$ cat config.mk
export PLATFORM = ihp-sg13g2
export DESIGN_NAME = mem_ctrl
export DESIGN_NICKNAME = d
export VERILOG_FILES = /design/src/rtl/mem_ctrl_pkg.sv /design/src/rtl/mem_ctrl_align.sv /design/src/rtl/mem_ctrl.sv
export SDC_FILE = /design/constraint.sdc
export NUM_CORES = 1
export LEC_CHECK = 0
export ABC_AREA = 1
export BUFFER_PORTS_ARGS = -buffer_cell sg13g2_buf_2
export CELL_PAD_IN_SITES_DETAIL_PLACEMENT = 2
export CELL_PAD_IN_SITES_GLOBAL_PLACEMENT = 2
export CORE_AREA = 18 18 178 181
export DETAILED_ROUTE_END_ITERATION = 8
export DIE_AREA = 0 0 196 199
export PLACE_DENSITY_LB_ADDON = 0.08
export RECOVER_POWER = 100
export SLEW_MARGIN = 30
export SYNTH_ARGS = -nofsm -noshare
export SYNTH_HDL_FRONTEND = slang
export SYNTH_SLANG_ARGS = --single-unit
$ cat constraint.sdc
create_clock -name clk -period 3.5 [get_ports clk]
set_clock_uncertainty 0.05 [all_clocks]
set_input_delay 0.175 -clock clk [delete_from_list [all_inputs] [get_ports clk]]
set_output_delay 0.175 -clock clk [all_outputs]
set_load 0.005 [all_outputs]
$ cat src/rtl/mem_ctrl_pkg.sv
// Shared definitions for the GeMIPS MEM stage: memory op codes, FSM states
// and small op-decoding helpers used by mem_ctrl and mem_align.
package mem_defs;

    localparam logic [7:0] MEM_NOP = 8'h00;
    localparam logic [7:0] MEM_LB  = 8'h01;
    localparam logic [7:0] MEM_LBU = 8'h02;
    localparam logic [7:0] MEM_LH  = 8'h03;
    localparam logic [7:0] MEM_LHU = 8'h04;
    localparam logic [7:0] MEM_LW  = 8'h05;
    localparam logic [7:0] MEM_SB  = 8'h06;
    localparam logic [7:0] MEM_SH  = 8'h07;
    localparam logic [7:0] MEM_SW  = 8'h08;

    typedef enum logic [1:0] {
        ST_IDLE   = 2'd0,
        ST_ACCESS = 2'd1,
        ST_DONE   = 2'd2
    } state_e;

    typedef enum logic [1:0] {
        SZ_BYTE = 2'd0,
        SZ_HALF = 2'd1,
        SZ_WORD = 2'd2,
        SZ_NONE = 2'd3
    } size_e;

    function automatic size_e op_size(input logic [7:0] op);
        case (op)
            MEM_LB, MEM_LBU, MEM_SB: return SZ_BYTE;
            MEM_LH, MEM_LHU, MEM_SH: return SZ_HALF;
            MEM_LW, MEM_SW:          return SZ_WORD;
            default:                 return SZ_NONE;
        endcase
    endfunction

    function automatic logic op_is_load(input logic [7:0] op);
        return (op >= MEM_LB) && (op <= MEM_LW);
    endfunction

    function automatic logic op_is_store(input logic [7:0] op);
        return (op >= MEM_SB) && (op <= MEM_SW);
    endfunction

endpackage

$ cat src/rtl/mem_ctrl_align.sv
// Combinational lane logic: byte enables, store-data replication, misalignment
// detection and load-data lane selection with sign/zero extension.
module mem_align
    import mem_defs::*;
(
    input  logic [7:0]  op_i,
    input  logic [1:0]  addr_lo_i,
    input  logic [31:0] st_data_i,
    input  logic [31:0] raw_i,
    output logic [3:0]  be_n_o,
    output logic [31:0] st_data_o,
    output logic        misalign_o,
    output logic [31:0] ld_data_o
);

    logic [7:0]  lane [4];
    logic [7:0]  byte_sel;
    logic [15:0] half_sel;
    size_e       size;

    for (genvar gi = 0; gi < 4; gi++) begin : g_lane
        assign lane[gi] = raw_i[8*gi +: 8];
    end

    assign size     = op_size(op_i);
    assign byte_sel = lane[addr_lo_i];
    assign half_sel = addr_lo_i[1] ? raw_i[31:16] : raw_i[15:0];

    always_comb begin
        be_n_o     = 4'hF;
        st_data_o  = 32'h0;
        misalign_o = 1'b0;
        ld_data_o  = raw_i;
        case (size)
            SZ_BYTE: begin
                be_n_o    = ~(4'b0001 << addr_lo_i);
                st_data_o = {4{st_data_i[7:0]}};
                ld_data_o = (op_i == MEM_LB) ? {{24{byte_sel[7]}}, byte_sel}
                                             : {24'h0, byte_sel};
            end
            SZ_HALF: begin
                misalign_o = addr_lo_i[0];
                be_n_o     = addr_lo_i[1] ? 4'b0011 : 4'b1100;
                st_data_o  = {2{st_data_i[15:0]}};
                ld_data_o  = (op_i == MEM_LH) ? {{16{half_sel[15]}}, half_sel}
                                              : {16'h0, half_sel};
            end
            SZ_WORD: begin
                misalign_o = |addr_lo_i;
                be_n_o     = 4'h0;
                st_data_o  = st_data_i;
            end
            default: ;
        endcase
    end

endmodule

$ cat src/rtl/mem_ctrl.sv
// Multi-cycle MEM stage driving an asynchronous SRAM with WAIT_CYCLES extra
// access cycles; stalls the pipeline for the whole access.
module mem_ctrl
    import mem_defs::*;
#(
    parameter int WAIT_CYCLES = 1,
    parameter int RAM_AW      = 20
) (
    input  logic              clk,
    input  logic              rst,
    input  logic              we_i,
    input  logic [4:0]        waddr_i,
    input  logic [31:0]       wdata_i,
    input  logic [7:0]        mem_op,
    input  logic [31:0]       mem_addr_i,
    input  logic [31:0]       mem_data_i,
    output logic              we_o,
    output logic [4:0]        waddr_o,
    output logic [31:0]       wdata_o,
    output logic              stall_o,
    output logic              adel_o,
    output logic              ades_o,
    output logic [31:0]       bad_vaddr_o,
    output logic [RAM_AW-1:0] ram_addr_o,
    output logic [31:0]       ram_data_o,
    input  logic [31:0]       ram_data_i,
    output logic              ram_ce_n,
    output logic              ram_oe_n,
    output logic              ram_we_n,
    output logic [3:0]        ram_be_n
);

    // A zero-wait configuration still needs a 1-bit counter.
    localparam int CW = (WAIT_CYCLES < 1) ? 1 : $clog2(WAIT_CYCLES + 1);
    localparam logic [CW-1:0] CNT_LAST = CW'(WAIT_CYCLES);

    state_e        state_q, state_d;
    logic [CW-1:0] cnt_q, cnt_d;
    logic [31:0]   rdata_q, rdata_d;

    logic          is_load, is_store, is_mem;
    logic [3:0]    be_n;
    logic [31:0]   st_data;
    logic          misalign;
    logic [31:0]   ld_data;

    assign is_load  = op_is_load(mem_op);
    assign is_store = op_is_store(mem_op);
    assign is_mem   = is_load | is_store;

    mem_align u_align (
        .op_i       (mem_op),
        .addr_lo_i  (mem_addr_i[1:0]),
        .st_data_i  (mem_data_i),
        .raw_i      (rdata_q),
        .be_n_o     (be_n),
        .st_data_o  (st_data),
        .misalign_o (misalign),
        .ld_data_o  (ld_data)
    );

    always_ff @(posedge clk) begin
        if (rst) begin
            state_q <= ST_IDLE;
            cnt_q   <= '0;
            rdata_q <= '0;
        end else begin
            state_q <= state_d;
            cnt_q   <= cnt_d;
            rdata_q <= rdata_d;
        end
    end

    always_comb begin
        state_d     = state_q;
        cnt_d       = cnt_q;
        rdata_d     = rdata_q;
        we_o        = 1'b0;
        waddr_o     = waddr_i;
        wdata_o     = wdata_i;
        stall_o     = 1'b0;
        adel_o      = 1'b0;
        ades_o      = 1'b0;
        bad_vaddr_o = 32'h0;
        ram_ce_n    = 1'b1;
        ram_oe_n    = 1'b1;
        ram_we_n    = 1'b1;
        ram_be_n    = 4'hF;
        ram_addr_o  = mem_addr_i[RAM_AW+1:2];
        ram_data_o  = 32'h0;

        case (state_q)
            ST_IDLE: begin
                if (!is_mem) begin
                    we_o = we_i;
                end else if (misalign) begin
                    adel_o      = is_load;
                    ades_o      = is_store;
                    bad_vaddr_o = mem_addr_i;
                end else begin
                    stall_o = 1'b1;
                    cnt_d   = '0;
                    state_d = ST_ACCESS;
                end
            end
            ST_ACCESS: begin
                stall_o    = 1'b1;
                ram_ce_n   = 1'b0;
                ram_oe_n   = ~is_load;
                ram_we_n   = ~is_store;
                ram_be_n   = be_n;
                ram_data_o = is_store ? st_data : 32'h0;
                cnt_d      = cnt_q + 1'b1;
                if (cnt_q == CNT_LAST) begin
                    if (is_load) begin
                        rdata_d = ram_data_i;
                    end
                    state_d = ST_DONE;
                end
            end
            ST_DONE: begin
                if (is_load) begin
                    we_o    = we_i;
                    wdata_o = ld_data;
                end
                state_d = ST_IDLE;
            end
            default: state_d = ST_IDLE;
        endcase

        // Reset masks every output in the same cycle so an in-flight write is cut off immediately.
        if (rst) begin
            we_o        = 1'b0;
            waddr_o     = 5'h0;
            wdata_o     = 32'h0;
            stall_o     = 1'b0;
            adel_o      = 1'b0;
            ades_o      = 1'b0;
            bad_vaddr_o = 32'h0;
            ram_ce_n    = 1'b1;
            ram_oe_n    = 1'b1;
            ram_we_n    = 1'b1;
            ram_be_n    = 4'hF;
            ram_addr_o  = '0;
            ram_data_o  = 32'h0;
        end
    end

endmodule

==> results.cfg <==
[yosys]
synthSimpleGateAreaFrac_pct = 24.6
avgSynthCellArea_um2 = 10.8
synth_comb_area_leader = compound AO/OA/AOI/OAI gates
synth-xor-area-share_pct = 0.241
yosysWarnings = 1
synth.distinct_cells = 25
yosysSeqAreaShare_pct = 28.5
netlist_area_mm2 = 0.00602
syn_inst = 555
synthMuxAreaShare_pct = 0
ys_ff_latch = 35
synth_compound_area_share_pct = 31.3

[route]
viasPerCell = 5.19
antenna_left = 0
routed_wl_um = 26800
wire_per_inst_um = 30.3
drcViolationCount = 0
first_pass_iters = 4
drt_iter0_drc = 230
vias = 4596

[clock_network]
htree_levels = 3
cts_sinks = 35
clk_pin_slew_ns = 0.03
cts_resized = 0
cts_buffers = 9
cts-root-buf = buf_8
holdBufCountCts = 0
clockBufferDepth = 2
postCtsSetupRepairBufs = 0
cts_tree = done
clk_latency_ns = 0.17

[setup_path]
worst_setup_path_end_kind = output port
crit_family = buffers and inverters
slowest_stage = nor3_1
crit_top_cell = buf_1
cp_num_buf_inv = 6
worst_ep_arrival_time_ns = 2.52
critPathMaxFanout = 8
cp-start-kind = input port
critPathKind = input port to output port
cp.required_ns = 3.27
cp_slowest_stage_delay_ns = 0.49
path_cells = buf_2, nor2_1, nand3_1, a21oi_1, nand2_1, nor3_1, buf_1, buf_1, buf_1, buf_1, o21ai_1, a21oi_2, buf_1

[floorplanning]
die_x_um = 196
fp.dieH_um = 199
io_pins = 276
core_mm2 = 0.0253
taps = 0
num_rows = 42
initial_core_util_pct = 23.8
die_area_mm2 = 0.0390

[sta]
slew_headroom_pct = 75.9
setup_ws_ns = 0.751
drv_fanout = 0
setup-tns-final_ns = 0
setup_violations = 0
layout_min_cycle_time_ns = 2.75
hold_violations = 0
finalMaxSlewViolations = 0
whs_ns = 0.117
fmax_ghz = 0.364
worst_pin_slew_ns = 0.603
min_period_over_period_pct = 78.5
rsz0062_at_grt = no

[place]
post-place-ws_ns = 1.10
gp_congestion = 0.624
port_buffers = 275
place_area_mm2 = 0.00872
dp_cells = 872
place_hpwl_um = 23800

[layout]
post-route-util_pct = 34.4
multi_input_area_mm2 = 0.00334
syn2layout_area_growth_pct = 44.7
nNetsFinal = 1027
fillers = 2026
antennaDiodeCount = 0
postLayoutCellArea_mm2 = 0.00871
ff_latch_area_mm2 = 0.00171
layout-drive-gt1-share_pct = 20.4
fin_cells = 886

[power_and_ir_drop]
p_leak_nw = 1020
power_density_mw_per_mm2 = 119
vdd_ir_drop_max_mv = 3.92
total_power_mw = 1.04

[grt]
grt-ovfl-total = 0
track_usage_pct = 8.98
grt_max_degree = 9
grt_pass1_vias = 5078
antenna_found_initial = 0
grt_pass1_wl_um = 39300

[job]
max_cap_viol_count = 0

[outcome]
status = finished, final reports clean

[min_path]
min_path_type = input port to flip-flop
==> cell usage in the layout, fill, tap and decap left out <==
| cell | instances |
|---|---|
| a21oi_1 | 68 |
| buf_8 | 9 |
| a22oi_1 | 13 |
| nor3_1 | 3 |
| nand2_1 | 62 |
| nor3_2 | 1 |
| inv_1 | 102 |
| a221oi_1 | 3 |
| tiehi | 35 |
| xnor2_1 | 1 |
| nor2b_1 | 34 |
| a21oi_2 | 10 |
| nand2_2 | 1 |
| and2_1 | 1 |
| buf_1 | 165 |
| buf_2 | 157 |
| dfrbpq_1 | 35 |
| nand4_1 | 2 |
| nand3_1 | 10 |
| inv_2 | 1 |
| nor2_1 | 69 |
| nor2_2 | 2 |
| o21ai_1 | 102 |
==> sequential cells by signal (all words and copies together) (netlist names) <==
register,flops
rdata_q,32
state_q,2
cnt_q,1
==> final cells by class <==
type	instances	area share, %
repair buffers	322	30.1
clock buffers	9	2.44
clock inverters	5	0.313
flip-flops and latches	35	19.7
multi-input cells	382	38.4
inverters	98	6.15
tie cells	35	2.92
==> per-layer routing <==
metal	wire, um	vias to the layer above	track usage, %
Metal4	187	0	0
Metal1	-	2427	-
Metal3	12400	28	14.4
Metal2	14200	2141	22.5
Metal5	0	-	0
==> tightest hold or removal path: stages <==
cell and delay [ns]:
buf_2 0.06, inv_1 0.03, a21oi_1 0.04
==> worst paths after layout <==
path / from / end / slack [ns] / cells after the start
max: mem_op[4] / wdata_o[27] / 0.75 / 13
min reg2reg: cnt_q$_SDFFE_PP0P_ / cnt_q$_SDFFE_PP0P_ / 0.26 / 2
min: ram_data_i[22] / rdata_q[22]$_SDFFE_PP0P_ / 0.12 / 3
max reg2reg: state_q[0]$_SDFFE_PP0P_ / rdata_q[27]$_SDFFE_PP0P_ / 1.74 / 9
==> where the power goes <==
part,total (mW),internal (mW),switching (mW)
combinational,0.164,0.0788,0.0848
clock,0.319,0.193,0.125
sequential,0.552,0.549,0.00288
==> cells by family after synthesis <==
kind of cell,count (synthesis)
flops,35
buf+inv,137
simple gates,185
other cells,1
compound gates,196
xor+xnor,1
==> synth_stat cells <==
library cell	number	area (um2)
a21oi_1	66	599
a21oi_2	12	174
a221oi_1	3	43.5
a22oi_1	13	141
and2_1	1	9.07
buf_1	19	138
buf_2	12	109
buf_4	6	87.1
buf_8	2	47.2
dfrbpq_1	35	1710
inv_1	97	528
inv_2	1	7.26
nand2_1	60	435
nand2_2	3	32.7
nand3_1	10	90.7
nand4_1	2	21.8
nor2_1	67	486
nor2_2	4	43.5
nor2b_1	33	299
nor2b_2	1	12.7
nor3_1	2	18.1
nor3_2	2	32.7
o21ai_1	102	925
tiehi	1	7.26
xnor2_1	1	14.5
(Power assumes the default switching activity.)
